===== config.mk =====
export PLATFORM = asap7
export DESIGN_NAME = rv32_mc_core_flat
export DESIGN_NICKNAME = d
export VERILOG_FILES = /design/src/rtl/rv32_mc_core_if.sv /design/src/rtl/rv32_mc_core.sv /design/src/flat_wrapper.sv
export SDC_FILE = /design/constraint.sdc
export NUM_CORES = 2
export LEC_CHECK = 0
export BUFFER_PORTS_ARGS = -buffer_cell BUFx4_ASAP7_75t_R
export CORE_MARGIN = 0.5
export CORE_UTILIZATION = 40
export CORNER = BC
export CTS_CLUSTER_SIZE = 10
export DETAILED_ROUTE_END_ITERATION = 10
export SLEW_MARGIN = 0
export SYNTH_ARGS = -nofsm -noshare
export SYNTH_HDL_FRONTEND = slang
export SYNTH_SLANG_ARGS = --single-unit

===== constraint.sdc =====
# times in ps, capacitances in fF
create_clock -name clk_i -period 1790 [get_ports clk_i]
set_clock_uncertainty 5 [all_clocks]
set_input_delay 447.5 -clock clk_i [delete_from_list [all_inputs] [get_ports clk_i]]
set_output_delay 447.5 -clock clk_i [all_outputs]
set_load 2 [all_outputs]

===== src/rtl/rv32_mc_core_if.sv =====
// rv32_mc_core_if: shared instruction/data memory port of the core.
//   mem_addr  - byte address (fetch PC or load/store effective address)
//   mem_wdata - store data
//   mem_we    - 1 = write request
//   mem_valid - request valid; held with addr/we/wdata stable until mem_ready
//   mem_ready - request accepted; read data valid in the same cycle
//   mem_rdata - read data
// master = core side, slave = memory side.
interface rv32_mc_core_if;
  logic [31:0] mem_addr;
  logic [31:0] mem_wdata;
  logic        mem_we;
  logic        mem_valid;
  logic        mem_ready;
  logic [31:0] mem_rdata;

  modport master (output mem_addr, mem_wdata, mem_we, mem_valid,
                  input  mem_ready, mem_rdata);
  modport slave  (input  mem_addr, mem_wdata, mem_we, mem_valid,
                  output mem_ready, mem_rdata);
endinterface


===== src/rtl/rv32_mc_core.sv =====
// rv32_mc_core: multi-cycle RV32I integer core (FETCH/DECODE/EXEC/MEM/WB/HALT)
// with a single valid/ready memory port and a trap-to-HALT mechanism.
// Ports:
//   clk_i        - rising-edge clock
//   rst_ni       - synchronous active-low reset
//   mem          - memory port (rv32_mc_core_if.master)
//   retire_o     - one-cycle pulse in the WB cycle of each completed instruction
//   halted_o     - core sits in HALT
//   halt_cause_o - 0 none, 1 ECALL, 2 EBREAK, 3 illegal, 4 misaligned PC, 5 misaligned data
//   dbg_pc_o     - current PC
module rv32_mc_core #(
  parameter int          PC_WIDTH = 32,
  parameter int          NUM_REGS = 32,
  parameter logic [31:0] RESET_PC = 32'h0
) (
  input  logic                clk_i,
  input  logic                rst_ni,
  rv32_mc_core_if.master      mem,
  output logic                retire_o,
  output logic                halted_o,
  output logic [2:0]          halt_cause_o,
  output logic [PC_WIDTH-1:0] dbg_pc_o
);
  localparam int RIW = $clog2(NUM_REGS);
  localparam logic [6:0] OPC_OP  = 7'b0110011, OPC_IMM = 7'b0010011, OPC_LUI = 7'b0110111,
                         OPC_AUI = 7'b0010111, OPC_JAL = 7'b1101111, OPC_JALR = 7'b1100111,
                         OPC_BR  = 7'b1100011, OPC_LD  = 7'b0000011, OPC_ST  = 7'b0100011,
                         OPC_SYS = 7'b1110011;

  typedef enum logic [2:0] {S_FETCH, S_DECODE, S_EXEC, S_MEM, S_WB, S_HALT} state_e;

  state_e              state_q, state_d;
  logic [2:0]          cause_q, cause_d;
  logic                run_q;   // low for the cycle after a reset edge: keeps mem_valid off
  logic [PC_WIDTH-1:0] pc_q;
  logic [31:0]         ir_q, a_q, b_q, ld_q;
  logic [31:0]         rf_q [NUM_REGS];

  logic [6:0] opc, f7;
  logic [2:0] f3;
  logic [4:0] rd, rs1, rs2;
  assign opc = ir_q[6:0];
  assign f3  = ir_q[14:12];
  assign f7  = ir_q[31:25];
  assign rd  = ir_q[11:7];
  assign rs1 = ir_q[19:15];
  assign rs2 = ir_q[24:20];

  function automatic logic reg_bad(input logic [4:0] idx);
    return {1'b0, idx} >= 6'(NUM_REGS);
  endfunction

  // ---- decode legality: only the register fields an opcode actually uses are checked
  logic legal, use_rd, use_rs1, use_rs2, dec_ok;
  always_comb begin
    legal = 1'b0; use_rd = 1'b0; use_rs1 = 1'b0; use_rs2 = 1'b0;
    case (opc)
      OPC_OP:  begin
        legal  = (f7 == 7'h00) || (f7 == 7'h20 && (f3 == 3'd0 || f3 == 3'd5));
        use_rd = 1'b1; use_rs1 = 1'b1; use_rs2 = 1'b1;
      end
      OPC_IMM: begin
        if (f3 == 3'd1)      legal = (f7 == 7'h00);
        else if (f3 == 3'd5) legal = (f7 == 7'h00) || (f7 == 7'h20);
        else                 legal = 1'b1;
        use_rd = 1'b1; use_rs1 = 1'b1;
      end
      OPC_LUI, OPC_AUI, OPC_JAL: begin legal = 1'b1; use_rd = 1'b1; end
      OPC_JALR: begin legal = (f3 == 3'd0); use_rd = 1'b1; use_rs1 = 1'b1; end
      OPC_BR:   begin legal = (f3 != 3'd2) && (f3 != 3'd3); use_rs1 = 1'b1; use_rs2 = 1'b1; end
      OPC_LD:   begin legal = (f3 == 3'd2); use_rd = 1'b1; use_rs1 = 1'b1; end
      OPC_ST:   begin legal = (f3 == 3'd2); use_rs1 = 1'b1; use_rs2 = 1'b1; end
      OPC_SYS:  legal = (ir_q == 32'h0000_0073) || (ir_q == 32'h0010_0073);
      default:  legal = 1'b0;
    endcase
    dec_ok = legal && !(use_rd && reg_bad(rd)) && !(use_rs1 && reg_bad(rs1))
                   && !(use_rs2 && reg_bad(rs2));
  end

  // ---- execute: everything derives from ir_q/a_q/b_q/pc_q, which stay put through MEM and WB
  logic [31:0] imm_i, imm_s, imm_b, imm_u, imm_j, op2, alu, npc, ea, wb_data, pc32;
  logic [4:0]  shamt;
  logic        take, wb_en;
  always_comb begin
    pc32  = 32'(pc_q);
    imm_i = {{20{ir_q[31]}}, ir_q[31:20]};
    imm_s = {{20{ir_q[31]}}, ir_q[31:25], ir_q[11:7]};
    imm_b = {{19{ir_q[31]}}, ir_q[31], ir_q[7], ir_q[30:25], ir_q[11:8], 1'b0};
    imm_u = {ir_q[31:12], 12'b0};
    imm_j = {{11{ir_q[31]}}, ir_q[31], ir_q[19:12], ir_q[20], ir_q[30:21], 1'b0};
    op2   = (opc == OPC_OP) ? b_q : imm_i;
    shamt = (opc == OPC_OP) ? b_q[4:0] : ir_q[24:20];
    alu   = a_q + op2;
    case (f3)
      3'd0: if (opc == OPC_OP && ir_q[30]) alu = a_q - op2;
      3'd1: alu = a_q << shamt;
      3'd2: alu = {31'b0, $signed(a_q) < $signed(op2)};
      3'd3: alu = {31'b0, a_q < op2};
      3'd4: alu = a_q ^ op2;
      3'd5: if (ir_q[30]) alu = 32'($signed(a_q) >>> shamt);
            else          alu = a_q >> shamt;
      3'd6: alu = a_q | op2;
      3'd7: alu = a_q & op2;
    endcase
    case (f3)
      3'd0:    take = (a_q == b_q);
      3'd1:    take = (a_q != b_q);
      3'd4:    take = ($signed(a_q) < $signed(b_q));
      3'd5:    take = !($signed(a_q) < $signed(b_q));
      3'd6:    take = (a_q < b_q);
      3'd7:    take = !(a_q < b_q);
      default: take = 1'b0;
    endcase
    npc = pc32 + 32'd4;
    case (opc)
      OPC_JAL:  npc = pc32 + imm_j;
      OPC_JALR: npc = (a_q + imm_i) & ~32'd1;
      OPC_BR:   if (take) npc = pc32 + imm_b;
      default:  ;
    endcase
    case (opc)
      OPC_LUI:           wb_data = imm_u;
      OPC_AUI:           wb_data = pc32 + imm_u;
      OPC_JAL, OPC_JALR: wb_data = pc32 + 32'd4;
      OPC_LD:            wb_data = ld_q;
      default:           wb_data = alu;
    endcase
    wb_en = (opc != OPC_BR) && (opc != OPC_ST);
    ea    = a_q + ((opc == OPC_ST) ? imm_s : imm_i);
  end

  // ---- FSM next state and bus outputs
  always_comb begin
    state_d        = state_q;
    cause_d        = cause_q;
    mem.mem_valid  = 1'b0;
    mem.mem_we     = 1'b0;
    mem.mem_addr   = pc32;
    mem.mem_wdata  = 32'd0;
    case (state_q)
      S_FETCH: begin
        mem.mem_valid = run_q;
        if (run_q && mem.mem_ready) state_d = S_DECODE;
      end
      S_DECODE: begin
        if (dec_ok) state_d = S_EXEC;
        else begin state_d = S_HALT; cause_d = 3'd3; end
      end
      S_EXEC: begin
        if (opc == OPC_SYS) begin
          state_d = S_HALT; cause_d = ir_q[20] ? 3'd2 : 3'd1;
        end else if (opc == OPC_LD || opc == OPC_ST) begin
          if (ea[1:0] != 2'd0) begin state_d = S_HALT; cause_d = 3'd5; end
          else state_d = S_MEM;
        end else if (npc[1]) begin
          state_d = S_HALT; cause_d = 3'd4;
        end else state_d = S_WB;
      end
      S_MEM: begin
        mem.mem_valid = 1'b1;
        mem.mem_addr  = ea;
        mem.mem_we    = (opc == OPC_ST);
        mem.mem_wdata = (opc == OPC_ST) ? b_q : 32'd0;
        if (mem.mem_ready) state_d = S_WB;
      end
      S_WB:    state_d = S_FETCH;
      default: state_d = S_HALT;
    endcase
  end

  always_ff @(posedge clk_i) begin
    if (!rst_ni) begin
      state_q <= S_FETCH;
      cause_q <= 3'd0;
      run_q   <= 1'b0;
      pc_q    <= RESET_PC[PC_WIDTH-1:0];
    end else begin
      state_q <= state_d;
      cause_q <= cause_d;
      run_q   <= 1'b1;
      if (state_q == S_WB) pc_q <= npc[PC_WIDTH-1:0];
    end
  end

  // datapath registers and register file carry no reset
  always_ff @(posedge clk_i) begin
    if (state_q == S_FETCH && mem.mem_valid && mem.mem_ready) ir_q <= mem.mem_rdata;
    if (state_q == S_DECODE) begin
      a_q <= (rs1 == 5'd0) ? 32'd0 : rf_q[rs1[RIW-1:0]];
      b_q <= (rs2 == 5'd0) ? 32'd0 : rf_q[rs2[RIW-1:0]];
    end
    if (state_q == S_MEM && mem.mem_ready && opc == OPC_LD) ld_q <= mem.mem_rdata;
    if (state_q == S_WB && wb_en && rd != 5'd0) rf_q[rd[RIW-1:0]] <= wb_data;
  end

  assign retire_o     = (state_q == S_WB);
  assign halted_o     = (state_q == S_HALT);
  assign halt_cause_o = cause_q;
  assign dbg_pc_o     = pc_q;
endmodule


===== src/flat_wrapper.sv =====
// flat-port wrapper written by rule: the top's interface ports become plain ports
module rv32_mc_core_flat 
#(
  parameter int          PC_WIDTH = 32,
  parameter int          NUM_REGS = 32,
  parameter logic [31:0] RESET_PC = 32'h0
)
  (clk_i, rst_ni, retire_o, halted_o, halt_cause_o, dbg_pc_o, mem_mem_addr, mem_mem_wdata, mem_mem_we, mem_mem_valid, mem_mem_ready, mem_mem_rdata);
  rv32_mc_core_if mem_i ();
  input  logic clk_i;
  input  logic rst_ni;
  output logic retire_o;
  output logic halted_o;
  output logic [2:0] halt_cause_o;
  output logic [PC_WIDTH-1:0] dbg_pc_o;
  output wire logic [$bits(mem_i.mem_addr)-1:0] mem_mem_addr;
  output wire logic [$bits(mem_i.mem_wdata)-1:0] mem_mem_wdata;
  output wire logic [$bits(mem_i.mem_we)-1:0] mem_mem_we;
  output wire logic [$bits(mem_i.mem_valid)-1:0] mem_mem_valid;
  input wire logic [$bits(mem_i.mem_ready)-1:0] mem_mem_ready;
  input wire logic [$bits(mem_i.mem_rdata)-1:0] mem_mem_rdata;
  assign mem_mem_addr = mem_i.mem_addr;
  assign mem_mem_wdata = mem_i.mem_wdata;
  assign mem_mem_we = mem_i.mem_we;
  assign mem_mem_valid = mem_i.mem_valid;
  assign mem_i.mem_ready = mem_mem_ready;
  assign mem_i.mem_rdata = mem_mem_rdata;
  rv32_mc_core #(.PC_WIDTH(PC_WIDTH), .NUM_REGS(NUM_REGS), .RESET_PC(RESET_PC)) u_core (.clk_i(clk_i), .rst_ni(rst_ni), .mem(mem_i), .retire_o(retire_o), .halted_o(halted_o), .halt_cause_o(halt_cause_o), .dbg_pc_o(dbg_pc_o));
endmodule

==> flow_summary.ini <==
[timing]
fin_crit_ps = 1095
setup_tns_ps = 0
rsz0062_at_grt = no
fin_ws_ps = 695
tightestPinTransition_ps = 366
final-hold-violation-count = 0
final-setup-viol-count = 0
min_period_over_period_pct = 61.2
slew_violations = 127
relSlewSlack_pct = -14.3
fmax_mhz = 913

[routing]
drt-m2-wl_um = 15300
vias_per_cell = 9.98
firstDrtPassIters = 5
drc = 0
ant_nets = 0
wirelength_um = 46000
route.m3.wl_um = 21200
drt_iter0_drc = 2879
wl_per_cell_um = 4.22
dr_wl_m4_um = 7120
num_vias = 108878

[floorplan]
core_area_mm2 = 0.00316
start_util_pct = 40.1
die_y_um = 57.3
rows = 208
dieArea_mm2 = 0.00328
io_pins = 138
die_w_um = 57.3

[synthesis]
synth-seq-cells = 1158
async_reset_ff_share_pct = 0
synth_cell_types = 55
synth.cell_area_mm2 = 0.00127
syn-num-nets = 10970
synth_cells = 10926
yosys_warnings = 2
ys_seq_area_share_pct = 26.7
synth_area_leaders = DFFHQNx1 (27%), NAND2x1 (13%), OA21x2 (10%), OA211x2 (9.8%), BUFx2 (6.0%)
ys_top_cells_by_count = NAND2x1 (1,865), OA21x2 (1,265), DFFHQNx1 (1,158)
ys.flop_type = DFFHQNx1
yosysTopAreaCellShare_pct = 26.7
yosysMostFrequentCell = NAND2x1
yosys.area.top_type = DFFHQNx1
avgSynthCellArea_um2 = 0.116

[worst_hold_path]
hold_end = u_core.rf_q[9][13]
hold_depth = 2
hp-class = flop to flop
hp-start = u_core.rf_q[9][13]

[power]
p_per_area_mw_per_mm2 = 7180
p_sw_w = 0.00399
clkPwrFrac_pct = 16.1
pwr-share-comb_pct = 62.3
power_leakage_nw = 931
seq_power_share_pct = 21.6
ir_drop_uv = 2580
p_int_w = 0.00532
p_total_w = 0.00931
switching_share_pct = 42.9

[finish]
final_nets = 10308
regArea_um2 = 338
design_area_mm2 = 0.00130
area_growth_syn_to_layout_pct = 2.38
fin_util_pct = 41.1
diodes = 0
fillCellCount = 15117
multi_input_area_um2 = 817
drive_gt1_share_pct = 38.1

[clock_network]
ctsHoldBuffers = 0
clk_path_buf_depth = 4
cts.sinks = 1158
cts_setup_buffers = 0
cts_root_buffer = BUFx16f
cts_max_level = 4
cts_made_buffers = 141
clk_latency_ps = 102
clk_pin_slew_ps = 11
cts_tree = done
cts_resized = 0

[critical_path]
cp.arrival_ps = 642
rr_startpoint = u_core.ir_q[5]
rr_worst_depth = 17
end_kind = primary output
r2r_setup_slack_ps = 1031
worstPathRequired_ps = 1338
critPathLaunch = u_core.ir_q[5]
startpoint_type = flop
critical_path_class = flop to primary output
reg2reg_to = u_core.rf_q[19][22]
cp_max_fo = 39

[outcome]
failed_checks = max-slew violations
status = finished, violations left

[global_routing]
use_m2_pct = 35.2
top_usage_layer = M2
grt_start_max_net_pins = 124
grt_pass1_wl_um = 62300
gr-usage-m4_pct = 6.60
grt-ovfl-total = 0
m3_usage_pct = 31.4
grtUsageTotal_pct = 16.0
grt_pass1_vias = 89486

[place]
dp_slack_ps = 803
place_area_mm2 = 0.00123
place_congestion = 0.699
io_buffers = 136
dp_hpwl_um = 29900

[run]
drv_cap = 0
-- routing by layer --
layer  vias to the layer above  part of all wire (%)
M2                       60479                    33
M3                       10236                    46
M6                          28                  0.17
M5                          69                   4.7
M1                       36813                     -
M7                           -                  0.30
M4                        1253                    15
-- registers in the layout, summed over array words and instances (netlist names) --
name	cells
u_core.halt_cause_o	3
u_core.state_q	3
u_core.dbg_pc_o	31
u_core.rf_q	992
u_core.run_q	1
u_core.a_q	32
u_core.b_q	32
u_core.ld_q	32
u_core.ir_q	32
-- layout by cell type (no fill, tap or decap), types with 11 or more instances in the layout --
cell,count
AND2x2,394
AND3x1,267
AND4x1,45
AND5x1,15
AO21x1,720
AO221x1,123
AO22x1,47
AO31x2,15
AO32x1,90
AOI211x1,14
AOI21x1,77
AOI22x1,14
BUFx16f,20
BUFx2,16
BUFx24,128
BUFx3,118
BUFx4,136
BUFx6f,25
DFFHQNx1,1148
INVx1,697
MAJx2,86
NAND2x1,1863
NAND2x2,11
NOR2x1,169
OA211x2,1065
OA21x2,1265
OA222x2,17
OA22x2,70
OA31x2,20
OAI21x1,158
OAI22x1,90
OR2x2,197
OR3x1,643
OR3x2,11
OR4x1,132
OR5x1,14
XNOR2x2,201
XOR2x2,78
-- per-stage QoR --
stage	cells	hold slack [ps]
global route	10913	41.2
global placement	10743	39.9
detailed placement	10744	39.7
finish	10913	40.3
CTS	10910	40.4
floorplan	10926	35.5
-- power groups by stage --
stage / clock [W] / combinational, W / sequential (W)
floorplan: 0 / 0.00499 / 0.00187
global placement: 0 / 0.00561 / 0.00203
detailed placement: 0 / 0.00563 / 0.00203
CTS: 0.00150 / 0.00564 / 0.00201
global route: 0.00153 / 0.00589 / 0.00203
finish: 0.00150 / 0.00579 / 0.00201
-- logic make-up (layout without fill, tap and decap cells) --
| logic type | count (synthesis) | after routing | share of synthesized area (%) |
|---|---|---|---|
| XOR/XNOR | 281 | 281 | 3.56 |
| flip-flops | 1158 | 1158 | 26.7 |
| AO/OA/AOI/OAI | 3811 | 3811 | 33.3 |
| buffers and inverters | 1795 | 1156 | 8.85 |
| AND/OR/NAND/NOR | 3785 | 3785 | 26.6 |
| other | 1 | 1 | 0.00345 |
| adder cells (fa/ha/maj) | 95 | 95 | 1.04 |
-- critical path, stage by stage, from the launching register on --
cell and delay, ps:
DFFHQNx1 73, INVx1 58, AND3x1 28, BUFx3 35
NOR2x1 15, AO21x1 21, OR2x2 19, FAx1 31
AND2x2 24, AO31x2 18, OAI21x1 10, MAJx2 22
MAJx2 23, OR2x2 20, OA21x2 22, OA21x2 23
OA21x2 19, OAI21x1 10, XNOR2x2 26, OA21x2 16
BUFx4 20
-- worst max path at each step --
stage                        to  depth (start not counted)
6_report       mem_mem_addr[28]                         20
5_1_grt        mem_mem_addr[28]                         20
4_1_cts        mem_mem_addr[28]                         20
3_5_place_dp   mem_mem_addr[28]                         20
3_3_place_gp   mem_mem_addr[28]                         20
2_1_floorplan  mem_mem_addr[28]                         20
-- final cells by class --
type	instances	area share [%]
multi-input combinational	7972	63.0
sequential	1158	26.1
clock buffer	162	4.84
inverter	707	2.40
timing repair buffer	283	2.24
tap	626	1.41
clock inverter	4	0.0450
tie	1	0.00337
No activity file was read; power rests on OpenSTA's default activity.
